**src/rtl/ins_fetch.sv**
```systemverilog
// ins_fetch: instruction fetch stage feeding the ARM data-processing decoder.
//   Owns the PC and runs a request/acknowledge fetch from instruction memory,
//   then holds the word in the instruction register until downstream consumes it.
//   At most one fetch is outstanding, so a branch never needs a flush.
// Ports:
//   clk, rst         clock; asynchronous active-high reset
//   halt             blocks the start of new memory requests
//   mem_req/addr     fetch request and byte address (always the PC)
//   mem_ack/rdata    memory completion and instruction word
//   ir, ir_valid     instruction register and its valid flag
//   ir_ready         downstream consumes ir this cycle
//   ir_pc, pc_plus8  address of the instruction in ir, and that plus 8 (R15 view)
//   branch_en/imm24  taken-branch redirect for the instruction being consumed
//   fetch_cnt        count of completed fetches
module ins_fetch #(
    parameter logic [31:0] RESET_PC = 32'h0000_0000,
    parameter logic [31:0] PC_STEP  = 32'd4
) (
    input  logic        clk,
    input  logic        rst,
    input  logic        halt,
    output logic        mem_req,
    output logic [31:0] mem_addr,
    input  logic        mem_ack,
    input  logic [31:0] mem_rdata,
    output logic [31:0] ir,
    output logic        ir_valid,
    input  logic        ir_ready,
    output logic [31:0] ir_pc,
    output logic [31:0] pc_plus8,
    input  logic        branch_en,
    input  logic [23:0] branch_imm24,
    output logic [31:0] fetch_cnt
);
    typedef enum logic [1:0] {S_IDLE, S_FETCH, S_VALID, S_HALT} state_t;

    state_t      state_q, state_d;
    logic [31:0] pc_q, pc_d;
    logic [31:0] ir_q, ir_d;
    logic [31:0] ir_pc_q, ir_pc_d;
    logic [31:0] cnt_q, cnt_d;
    logic [31:0] br_off, br_tgt;

    // ARM branch target: word offset sign-extended and scaled, relative to PC+8
    assign br_off = {{6{branch_imm24[23]}}, branch_imm24, 2'b00};
    assign br_tgt = ir_pc_q + 32'd8 + br_off;

    always_comb begin
        state_d = state_q;
        pc_d    = pc_q;
        ir_d    = ir_q;
        ir_pc_d = ir_pc_q;
        cnt_d   = cnt_q;
        case (state_q)
            S_IDLE:  state_d = halt ? S_HALT : S_FETCH;
            // a request, once raised, is held until acknowledged; halt is not looked at here
            S_FETCH: if (mem_ack) begin
                ir_d    = mem_rdata;
                ir_pc_d = pc_q;
                cnt_d   = cnt_q + 32'd1;
                state_d = S_VALID;
            end
            S_VALID: if (ir_ready) begin
                pc_d    = branch_en ? br_tgt : ir_pc_q + PC_STEP;
                state_d = halt ? S_HALT : S_FETCH;
            end
            S_HALT:  state_d = halt ? S_HALT : S_FETCH;
            default: state_d = S_IDLE;
        endcase
    end

    always_ff @(posedge clk or posedge rst) begin
        if (rst) begin
            state_q <= S_IDLE;
            pc_q    <= RESET_PC;
            ir_q    <= '0;
            ir_pc_q <= RESET_PC;
            cnt_q   <= '0;
        end else begin
            state_q <= state_d;
            pc_q    <= pc_d;
            ir_q    <= ir_d;
            ir_pc_q <= ir_pc_d;
            cnt_q   <= cnt_d;
        end
    end

    assign mem_req   = state_q == S_FETCH;
    assign ir_valid  = state_q == S_VALID;
    assign mem_addr  = pc_q;
    assign ir        = ir_q;
    assign ir_pc     = ir_pc_q;
    assign pc_plus8  = ir_pc_q + 32'd8;
    assign fetch_cnt = cnt_q;
endmodule

```
**config.mk**
```make
export PLATFORM = asap7
export DESIGN_NAME = ins_fetch
export DESIGN_NICKNAME = d
export VERILOG_FILES = /design/src/rtl/ins_fetch.sv
export SDC_FILE = /design/constraint.sdc
export NUM_CORES = 1
export LEC_CHECK = 0
export ABC_AREA = 1
export BUFFER_PORTS_ARGS = -buffer_cell BUFx4_ASAP7_75t_R
export CAP_MARGIN = 20
export CORE_UTILIZATION = 40
export CORNER = TC
export DETAILED_ROUTE_END_ITERATION = 12
export GPL_ROUTABILITY_DRIVEN = 0
export GPL_TIMING_DRIVEN = 0
export PLACE_DENSITY_LB_ADDON = 0.08
export SLEW_MARGIN = 25
export SYNTH_ARGS = -nofsm -noshare
export SYNTH_HDL_FRONTEND = slang
export SYNTH_SLANG_ARGS = --single-unit
```
**constraint.sdc**
```tcl
# times in ps, capacitances in fF
create_clock -name clk -period 624 [get_ports clk]
set_clock_uncertainty 20 [all_clocks]
set_input_delay 93.6 -clock clk [delete_from_list [all_inputs] [get_ports clk]]
set_output_delay 93.6 -clock clk [all_outputs]
set_load 10 [all_outputs]
```
==> impl_results.md, run 1 <==
- Core Rows: 74
- Syn Inst Count: around 1,300
- RSZ-0062 raised after global routing: no
- Average size of a mapped cell: approximately 0.12 um2
- Pre-antenna DRT Iters: 4
- Die X: 22.19 um
- TNS Setup: 0 ps
- Async S/R FF share, synth: 100.0%
- Clock-pin transition on the worst setup and hold timing paths: approximately 15 ps
- Worst slew pin tran: ~120 ps
- Largest area contributor in the netlist: DFFASRHQNx1
- Critical path cell sequence: NOR2x1 > NAND2x2 > NOR2x2 > NAND2x2 > NOR2x2 > AOI21x1 > NOR2x2 > BUFx4
- Switching pwr: 1.370 mW
- Fin crit share: between 90% and 100%
- Compound-gate portion of the synthesized area: 22.63%
- Slew Limit Fails: 0
- HPWL Detailed: 3823 um
- Dpl cells: 1,851
- Gr usage total: roughly 11%
- Flops & latches, synth: 130
- Clock Tree Root: BUFx4
- Clock buffer depth: 2
- Seq/Total Area, Yosys: 30.23%
- Routed wl M4: 409 um
- Period minus WS final: 590.1 ps
- Largest net degree at the start of global routing: 43
- TritonCTS clock tree: built
- Wl on M2: approximately 1800 um
- IO Count: 224
- Core ar.: 402.4 um2
- Initial core utilization: 40.51%
- Max IR drop VDD: 3.233 mV
- Switching Share: 55.15%
- Worst Setup End Kind: output port
- Ys flop type: DFFASRHQNx1
- Status: finished clean
- Routed wl M3: between 2000 and 2500 um
- Remaining Overflow, GRT: 0
- Hold buffer count at cts: 0
- Die area: 492.3 um2
- Die Ht: 22.19 um
- Number of vias per cell: 6.954
- Num CTS Buffers: 17
- # setup viols final: 0
- Clock Latency Late Sink: 85 ps
- Synthesized area: 163.0 um2
- Share of layout cells above drive strength 1: 28.88%
- Post-route DRC: 0
- Worst path arrival time: 476 ps
- P_int: 1.114 mW
- Static Leak: 149.5 nW
- H-tree lvl count: 4
- Ys Warns: 1
- CTS sink cnt: 130
- Reg power frac: 17.4%
- Kind of start point of the critical path: register
- Final Hold Viols: 0
- Setup WS pre-CTS: 75.95 ps
- DR vias: 13,090
- DR iter-0 viols: 155
- Fin nets: 1,785
- CP dominant cell by count: NOR2x2
- Yosys top cell area share: 30.23%
- MaxCap Viol Count: 0
- Layout Cells excl Fill: 1,883
- Top cells by count, synth: 233 x INVx1, 178 x NOR2x1, 130 x DFFASRHQNx1, 121 x NAND2x1, 117 x AO21x1
- Gate power share: 72.4%
- Largest family of logic cells by synthesized area: simple AND/OR/NAND/NOR gates
- Post-synthesis simple-gate area fraction: 31.58%
- Wire length per cell: 2.456 um
- Required @ worst endpoint: 510 ps
- Max-Slew Margin vs Limit: a little under two thirds
- Total Wirelength: 4625 um
- Worst-path fanout max: 8
- # fillers: 2,335
- Post-CTS Resized: 0
- Antenna cells: 0
- XOR/XNOR share of the synthesized area: 5.616%
- Worst path slowest cell: DFFASRHQNx1
- Postcts setup bufs: 0
- Area Growth Syn to Fin: 23.80%
- Pwr Total: 2.485 mW
- Pwr dens: 12,310 nW/um2
- Antenna Nets Post-Route: 0
- Final core utilization: between 50% and 60%
- WS Path Type: register to output port
- Fraction of the mapped netlist area in adder cells: 0.7691%
- Fmax: 1695 MHz
- Setup WS post-layout: 33.94 ps
- Critical Path Max Stage Delay: 82 ps
- Global-route wire length before repair: 6808 um
- Top cells by area, synth: DFFASRHQNx1 30%, NOR2x1 9.6%, NAND2x1 6.5%
- PortBufs: 222
- Vias in the first global route: 11,860
- Clk pwr share: 10.2%
- Most numerous cell in the Yosys netlist: INVx1
- Unique masters post-synth: 35
- Min-Delay Path Class: input pin to async pin
==> area by class of cell <==
type                       instances  area, um2  area share (%)
timing repair buffer             225      23.74           11.76
tie                              130      5.686           2.817
clock inverter                     7     0.5686          0.2817
multi-input combinational        921      98.78           48.94
buffer                            52      4.039           2.001
clock buffer                      25      4.491           2.225
inverter                         245      10.94           5.418
tap                              148      4.316           2.138
sequential                       130      49.28           24.42
==> stage by stage <==
stage	area [um2]	hold slack (ps)
3_3_place_gp	195.6	37.78
4_1_cts	201.8	4.612
2_1_floorplan	168.7	35.83
5_1_grt	201.8	1.055
3_5_place_dp	196.8	37.94
6_report	201.8	6.374
==> cells by family after synthesis <==
family                   after synthesis
AO/OA/AOI/OAI                        346
AND/OR/NAND/NOR                      509
flip-flops                           130
buffers and inverters                297
XOR/XNOR                              57
other                                  1
adder cells (fa/ha/maj)                9
==> cells in the final DEF (no fill, tap or decap), types with 3 or more instances in the layout <==
cell type,instances
XNOR2x2,4
BUFx10,17
OR3x1,9
NOR2x1,178
AND2x2,22
NAND2x1,121
NOR3x1,23
AOI21x1,89
TIEHIx1,130
NOR2x2,25
AOI22x1,13
XOR2x2,52
NAND2x2,24
BUFx4,223
BUFx8,4
OA211x2,4
AND3x1,70
AO21x1,117
INVx2,12
OAI21x1,83
AND5x1,4
NAND3x1,25
AND4x1,5
BUFx3,4
DFFASRHQNx1,130
INVx4,3
INVx1,232
BUFx2,48
MAJx2,8
OA21x2,37
INVx3,4
==> power by group through the flow <==
stage | Sequential (mW) | Clock [mW] | Combinational [mW]
finish | 0.432 | 0.254 | 1.80
global route | 0.437 | 0.265 | 1.87
CTS | 0.432 | 0.257 | 1.81
detailed placement | 0.437 | 0 | 1.80
global placement | 0.438 | 0 | 1.80
floorplan | 0.434 | 0 | 1.41
==> worst paths after layout <==
kind                                            endpoint  depth (start not counted)                     start  slack [ps]
worst max-delay path                        pc_plus8[30]                          8      ir_pc[6]$_DFFE_PP0P_          34
worst min-delay path                  ir[30]$_DFFE_PP0P_                          2                       rst           6
worst max register to register  mem_addr[23]$_DFFE_PP0P_                         16      ir_pc[6]$_DFFE_PP0P_          66
worst min register to register  mem_addr[15]$_DFFE_PP0P_                          1  mem_addr[15]$_DFFE_PP0P_          38
max in group asynchronous       mem_addr[14]$_DFFE_PP0P_                          4                       rst         453
min in group clk                  state_q[1]$_DFFE_PP0P_                          3                      halt          17
==> per-layer routing <==
layer	vias up	global-route usage [%]	share of wire [%]
M7	-	0	0
M6	0	0	0
M5	0	2.232	3.2
M4	159	3.353	8.8
M3	724	22.83	48
M2	7314	26.88	40
M1	4897	-	-
==> worst max-delay path: cells and delay by family, from the launching register on <==
family          cells  cell delay, ps
simple gates        6             226
flops               1              82
buf+inv             1              41
compound gates      1              32
==> state kept, by name (all words and copies together) (netlist names) <==
signal / flops
mem_addr: 32
state_q: 2
fetch_cnt: 32
ir_pc: 32
ir: 32
No activity file was read; power rests on OpenSTA's default activity.
==> run 2: changes to the inputs <==
- GPL_TIMING_DRIVEN: 0 -> default
==> impl_results.md, run 2 (synthesis results as in run 1) <==
- Area Growth Syn to Fin: 21.70%
- Gr usage total: 11.03% (-0.31 points)
- Final Hold Viols: 0 (unchanged)
- Design Area, Final: 198.4 um2 (-1.7%)
- PortBufs: 223 (+0.45%)
- # setup viols final: 0 (unchanged)
- Clock Latency Late Sink: 89 ps (+4 ps)
- Required @ worst endpoint: 510 ps (about the same)
- Vias in the first global route: 11,540 (-2.7%)
- CP dominant cell by count: NOR2x2
- Pre-antenna DRT Iters: 3 (-1)
- TNS Setup: 0 ps (unchanged)
- Pwr Total: 2.449 mW (-1.5%)
- Clock-pin transition on the worst setup and hold timing paths: 15 ps (about the same)
- Slew Limit Fails: 0 (unchanged)
- Postcts setup bufs: 0 (unchanged)
- H-tree lvl count: 4 (unchanged)
- Remaining Overflow, GRT: 0 (unchanged)
- Post-CTS Resized: 0 (unchanged)
- Number of vias per cell: 7.031 (+1.1%)
- DR iter-0 viols: 223 (+44%)
- Antenna cells: 0 (unchanged)
- WS Path Type: register to output port
- Static Leak: 145.2 nW (-2.9%)
- GR Layer Usage M3: 22.21% (-0.62 points)
- Antenna Nets Post-Route: 0 (unchanged)
- Post-DP Area: 192.9 um2 (-2.0%)
- Commonest non-fill, non-tap cell in the layout: INVx1
- Worst path arrival time: 473 ps (-4 ps)
- Max-Slew Margin vs Limit: 37.02% (-27 points)
- Max IR drop VDD: 3.601 mV (+11%)
- Hold buffer count at cts: 0 (unchanged)
- HPWL Detailed: 3557 um (-7.0%)
- Global-route wire length before repair: 6670 um (-2.0%)
- Share of layout cells above drive strength 1: 27.15% (-1.7 points)
- Gr busiest metal: M2
- TritonCTS clock tree: built
- CP delay by family, top: simple AND/OR/NAND/NOR gates
- Core ar.: 402.4 um2 (unchanged)
- Critical Path Max Stage Delay: 88 ps (+6 ps)
- Clock Tree Root: BUFx4
- GRT M4 Usage: 2.962% (-0.39 points)
- Worst-path fanout max: 8 (unchanged)
- Num CTS Buffers: 17 (unchanged)
- # fillers: 2,330 (-0.21%)
- Period minus WS final: 586.4 ps (-3.657 ps)
- Status: finished clean
- Die area: 492.3 um2 (unchanged)
- Fin nets: 1,744 (-2.3%)
- IO Count: 224 (unchanged)
- Dpl cells: 1,809 (-2.3%)
- Critical path cell sequence: NOR2x2 > NAND2x2 > NOR2x2 > NAND2x2 > NOR2x2 > AOI21x1 > NOR2x2 > BUFx4
- Clock buffer depth: 2 (unchanged)
- Worst Setup End Kind: output port
- Initial core utilization: 40.51% (unchanged)
- MaxCap Viol Count: 0 (unchanged)
- Kind of start point of the critical path: register
- Die Ht: 22.19 um (unchanged)
- Wire length per cell: 2.428 um (-1.1%)
- Largest net degree at the start of global routing: 80 (+86%)
- Core Rows: 74 (unchanged)
- Fin crit share: 93.97% (-0.59 points)
- Worst path slowest cell: DFFASRHQNx1
- Worst slew pin tran: 201.5 ps (+84.89 ps)
- Die X: 22.19 um (unchanged)
- Most frequent cells in the layout: 232 x INVx1, 224 x BUFx4, 178 x NOR2x1
- RSZ-0062 raised after global routing: no
- Worst hold slack: 3.581 ps (-2.793 ps)
- Pwr dens: 12,340 nW/um2 (+0.24%)
- Post-route DRC: 0 (unchanged)
- Total Wirelength: 4473 um (-3.3%)
- Min-Delay Path Class: input pin to async pin
- Layout Cells excl Fill: 1,842 (-2.2%)
- DR vias: 12,950 (-1.1%)
- Grt M2 use: 26.04% (-0.83 points)
- CTS sink cnt: 130 (unchanged)
- Fmax: 1705 MHz (+0.62%)
- Buf/Inv on CP: 1 (unchanged)
run 2: changes by cell type in the layout (fill, tap and decap cells not counted), sizes merged:
cell	change
BUF	-47
CKINVDC	+1
INV	+5
run 2: cell type report:
cell class,count,area [um2],area share [%]
inverter,245,10.94,5.511
clock inverter,13,1.458,0.7349
timing repair buffer,236,24.30,12.25
tap,148,4.316,2.175
tie,130,5.686,2.866
multi-input combinational,921,98.78,49.79
clock buffer,19,3.645,1.837
sequential,130,49.28,24.84
run 2: path summary, 6_finish.rpt:
path	start	end	slack, ps	cells after the start
min	rst	ir[30]$_DFFE_PP0P_	4	2
max	ir_pc[3]$_DFFE_PP0P_	pc_plus8[30]	38	8
min in group clk	halt	state_q[1]$_DFFE_PP0P_	9	3
max reg2reg	ir_pc[3]$_DFFE_PP0P_	mem_addr[16]$_DFFE_PP0P_	78	14
max in group asynchronous	rst	ir[11]$_DFFE_PP0P_	456	3
min reg2reg	mem_addr[18]$_DFFE_PP0P_	mem_addr[18]$_DFFE_PP0P_	38	1
run 2: worst register-to-register path: cells and delay by family (launching register included):
kind	cells	stage delay, ps
simple gates	8	268
compound gates	5	107
xor+xnor	1	38
flops	1	88
run 2: stage by stage:
step,worst slack (ps),util (%)
2_1_floorplan,78.44,-
3_3_place_gp,87.08,47.92
4_1_cts,33.36,49.19
5_1_grt,15.38,49.30
6_report,37.60,49.30
3_5_place_dp,80.08,47.92
run 2: power breakdown:
part	internal [mW]	switching (mW)	leakage (nW)
clock	0.132	0.119	6.93
sequential	0.371	0.0933	22.6
combinational	0.573	1.16	116
run 2: layer usage:
metal,up-vias,wire [um],share of wire (%)
M1,4813,-,-
M2,7247,1796,40
M6,0,0,0
M4,167,356,8.0
M3,724,2150,48
M5,0,170,3.8
M7,-,0,0
==> run 3: changes to the inputs <==
- ABC_AREA: 1 -> default
- REMOVE_ABC_BUFFERS: default -> 1
==> impl_results.md, run 3 <==
- Antenna Nets Post-Route: 0 (unchanged)
- # setup viols final: 0 (unchanged)
- Pre-antenna DRT Iters: 4 (+1)
- Antenna cells: 0 (unchanged)
- Synthesized area: 143.2 um2 (-12%)
- Remaining Overflow, GRT: 0 (unchanged)
- Hold Startpoint: halt
- Setup WS pre-CTS: 39.79 ps (-40.29 ps)
- Max IR drop VDD: 2.930 mV (-19%)
- Fin crit share: 92.70% (-1.3 points)
- Global-route wire length before repair: 5491 um (-18%)
- Clock Tree Root: BUFx4
- DR iter-0 viols: 177 (-21%)
- Die Ht: 20.92 um (-5.7%)
- Most frequent cells in the layout: 224 x BUFx4, 157 x INVx1, 130 x DFFASRHQNx1, 130 x TIEHIx1, 112 x OA21x2
- Core ar.: 351.1 um2 (-13%)
- Clock buffer depth: 2 (unchanged)
- Final core utilization: 50.87% (+1.6 points)
- Setup WS post-layout: 45.54 ps (+7.939 ps)
- Average size of a mapped cell: 0.1319 um2 (+9.2%)
- Clock Latency Late Sink: 87 ps (-2 ps)
- Die area: 437.6 um2 (-11%)
- Compound-gate portion of the synthesized area: 21.93% (-0.70 points)
- MaxCap Viol Count: 0 (unchanged)
- Pwr Total: 2.535 mW (+3.5%)
- Ys flop type: DFFASRHQNx1
- Initial core utilization: 40.77% (+0.26 points)
- Pwr dens: 14,190 nW/um2 (+15%)
- TNS Setup: 0 ps (unchanged)
- Number of vias per cell: 7.101 (+0.99%)
- Hold Path Depth: 3
- CTS sink cnt: 130 (unchanged)
- Die X: 20.92 um (-5.7%)
- Ys Warns: 1 (unchanged)
- Async S/R FF share, synth: 100.0% (unchanged)
- Worst-path fanout max: 10 (+2)
- Worst slew pin tran: 189.9 ps (-11.63 ps)
- Area Growth Syn to Fin: 24.76%
- RSZ-0062 raised after global routing: no
- Routed wl M3: 1626 um (-24%)
- Largest net degree at the start of global routing: 68 (-15%)
- FF-to-FF End: mem_addr[28]$_DFFE_PP0P_
- P_int: 1.279 mW (+19%)
- Num CTS Buffers: 17 (unchanged)
- Final Hold Viols: 0 (unchanged)
- Unique masters post-synth: 45 (+29%)
- Syn Inst Count: 1,085 (-20%)
- Clk pwr share: 10.1% (about the same)
- Flops & latches, synth: 130 (unchanged)
- Max-Slew Margin vs Limit: 40.65% (+3.6 points)
- TritonCTS clock tree: built
- Worst Setup End Kind: register
- Static Leak: 142.8 nW (-1.6%)
- Yosys top cell area share: 34.42% (+4.2 points)
- Routed wl M4: 348 um (-2.2%)
- Postcts setup bufs: 0 (unchanged)
- XOR/XNOR share of the synthesized area: 12.39% (+6.8 points)
- PortBufs: 223 (unchanged)
- Seq/Total Area, Yosys: 34.42% (+4.2 points)
- Status: finished clean
- Core Rows: 69 (-6.8%)
- Gr usage total: 10.00% (-1.0 points)
- RR Startpoint: ir_pc[3]$_DFFE_PP0P_
- Fin nets: 1,490 (-15%)
- Fmax: 1729 MHz (+1.4%)
- Post-CTS Resized: 0 (unchanged)
- Clock-pin transition on the worst setup and hold timing paths: 16 ps (about the same)
- Kind of start point of the critical path: register
- Wire length per cell: 2.302 um (-5.2%)
- WS Path Type: register to register
- H-tree lvl count: 4 (unchanged)
- Switching pwr: 1.256 mW (-8.5%)
- Most numerous cell in the Yosys netlist: INVx1
- IO Count: 224 (unchanged)
- Largest family of logic cells by synthesized area: compound AO/OA/AOI/OAI gates
- Fraction of the mapped netlist area in adder cells: 1.334% (+0.57 points)
- Commonest non-fill, non-tap cell in the layout: BUFx4
- Wl on M2: 1557 um (-13%)
- Worst path arrival time: 625 ps (+152 ps)
- Top cells by area, synth: DFFASRHQNx1 34%, XNOR2x2 9.9%, OA21x2 8.0%
- DR vias: 11,200 (-14%)
- Post-synthesis simple-gate area fraction: 21.73% (-9.8 points)
- Total Wirelength: 3630 um (-19%)
- Worst Hold End: state_q[1]$_DFFE_PP0P_
- Largest area contributor in the netlist: DFFASRHQNx1
- Share of layout cells above drive strength 1: 46.07% (+19 points)
- Reg power frac: 18.0% (-1.0 points)
- Worst R2R Path Depth: 14 (unchanged)
- Post-route DRC: 0 (unchanged)
- Required @ worst endpoint: 671 ps (+160 ps)
- Period minus WS final: 578.5 ps (-7.939 ps)
- Slew Limit Fails: 0 (unchanged)
- Vias in the first global route: 10,080 (-13%)
- Gate power share: 72.0% (+1.2 points)
- Min-Delay Path Class: input pin to register
- Top cells by count, synth: 158 x INVx1, 130 x DFFASRHQNx1, 112 x OA21x2, 88 x XNOR2x2, 65 x NAND2x1
- Switching Share: 49.55% (-6.5 points)
- Hold buffer count at cts: 0 (unchanged)
- Reg2Reg Setup Slack: 46 ps (-33 ps)
- HPWL Detailed: 2801 um (-21%)
-- run 3: cell count changes in the layout (fill, tap and decap cells not counted), moves of 58 or more --
cell and change:
INVx1 -75, XNOR2x2 +84, OA21x2 +75, OAI21x1 -60, AOI21x1 -69, AO21x1 -65, OR2x2 +58, NOR2x1 -144
-- run 3: cells by family after synthesis --
kind of cell,Yosys count
adder cells (fa/ha/maj),14
AO/OA/AOI/OAI,278
other,1
buffers and inverters,216
flip-flops,130
AND/OR/NAND/NOR,336
XOR/XNOR,110
-- run 3: power by group through the flow --
stage / sequential (mW) / clock, mW / combinational, mW
2_1_floorplan: 0.476 / 0 / 1.41
3_3_place_gp: 0.461 / 0 / 1.82
3_5_place_dp: 0.461 / 0 / 1.83
4_1_cts: 0.456 / 0.258 / 1.83
5_1_grt: 0.463 / 0.267 / 1.88
6_report: 0.456 / 0.255 / 1.82
-- run 3: layer usage --
metal / up-vias / global-route usage (%) / part of all wire [%]
M4: 121 / 3.289 / 9.6
M3: 665 / 18.82 / 45
M6: 0 / 0 / 0
M2: 6250 / 24.92 / 43
M1: 4158 / - / -
M5: 4 / 2.077 / 2.6
M7: - / 0 / 0
-- run 3: area by class of cell --
class | instances | area, um2
Clock buffer | 21 | 4.126
Tie cell | 130 | 5.686
Multi-Input combinational cell | 738 | 82.16
Sequential cell | 130 | 49.28
Inverter | 160 | 7.071
Timing Repair Buffer | 250 | 25.35
Tap cell | 138 | 4.024
Clock inverter | 10 | 0.9040
Fill cell | 2021 | 172.5
-- run 3: how the worst max path moves through the flow --
stage | startpoint | end | slack, ps | cells after the start
after floorplan | ir_pc[2]$_DFFE_PP0P_ | mem_addr[28]$_DFFE_PP0P_ | -86 | 14
after global placement | branch_imm24[0] | mem_addr[28]$_DFFE_PP0P_ | 43 | 14
after detailed placement | branch_imm24[0] | mem_addr[28]$_DFFE_PP0P_ | 40 | 14
after CTS | ir_pc[7]$_DFFE_PP0P_ | pc_plus8[31] | 45 | 6
after global routing | ir_pc[7]$_DFFE_PP0P_ | pc_plus8[31] | 31 | 6
final | ir_pc[3]$_DFFE_PP0P_ | mem_addr[28]$_DFFE_PP0P_ | 46 | 14
-- run 3: critical path, cell delays in order, from the launching register on --
cell and delay, ps:
DFFASRHQNx1 60, BUFx3 31, INVx1 31, FAx1 49, AND2x2 38, MAJx2 27
OA222x2 35, MAJx2 35, OA211x2 33, OR4x1 55, AO21x1 37, AOI21x1 23
OA31x2 38, OR3x1 17, AND3x2 25
-- run 3: per-stage QoR --
stage	cells	hold WS, ps	instance area [um2]
final	1577	12.37	178.6
after global placement	1544	44.25	173.3
after detailed placement	1546	44.22	173.6
after CTS	1577	9.335	178.6
after global routing	1577	6.304	178.6
after floorplan	1158	39.94	144.2
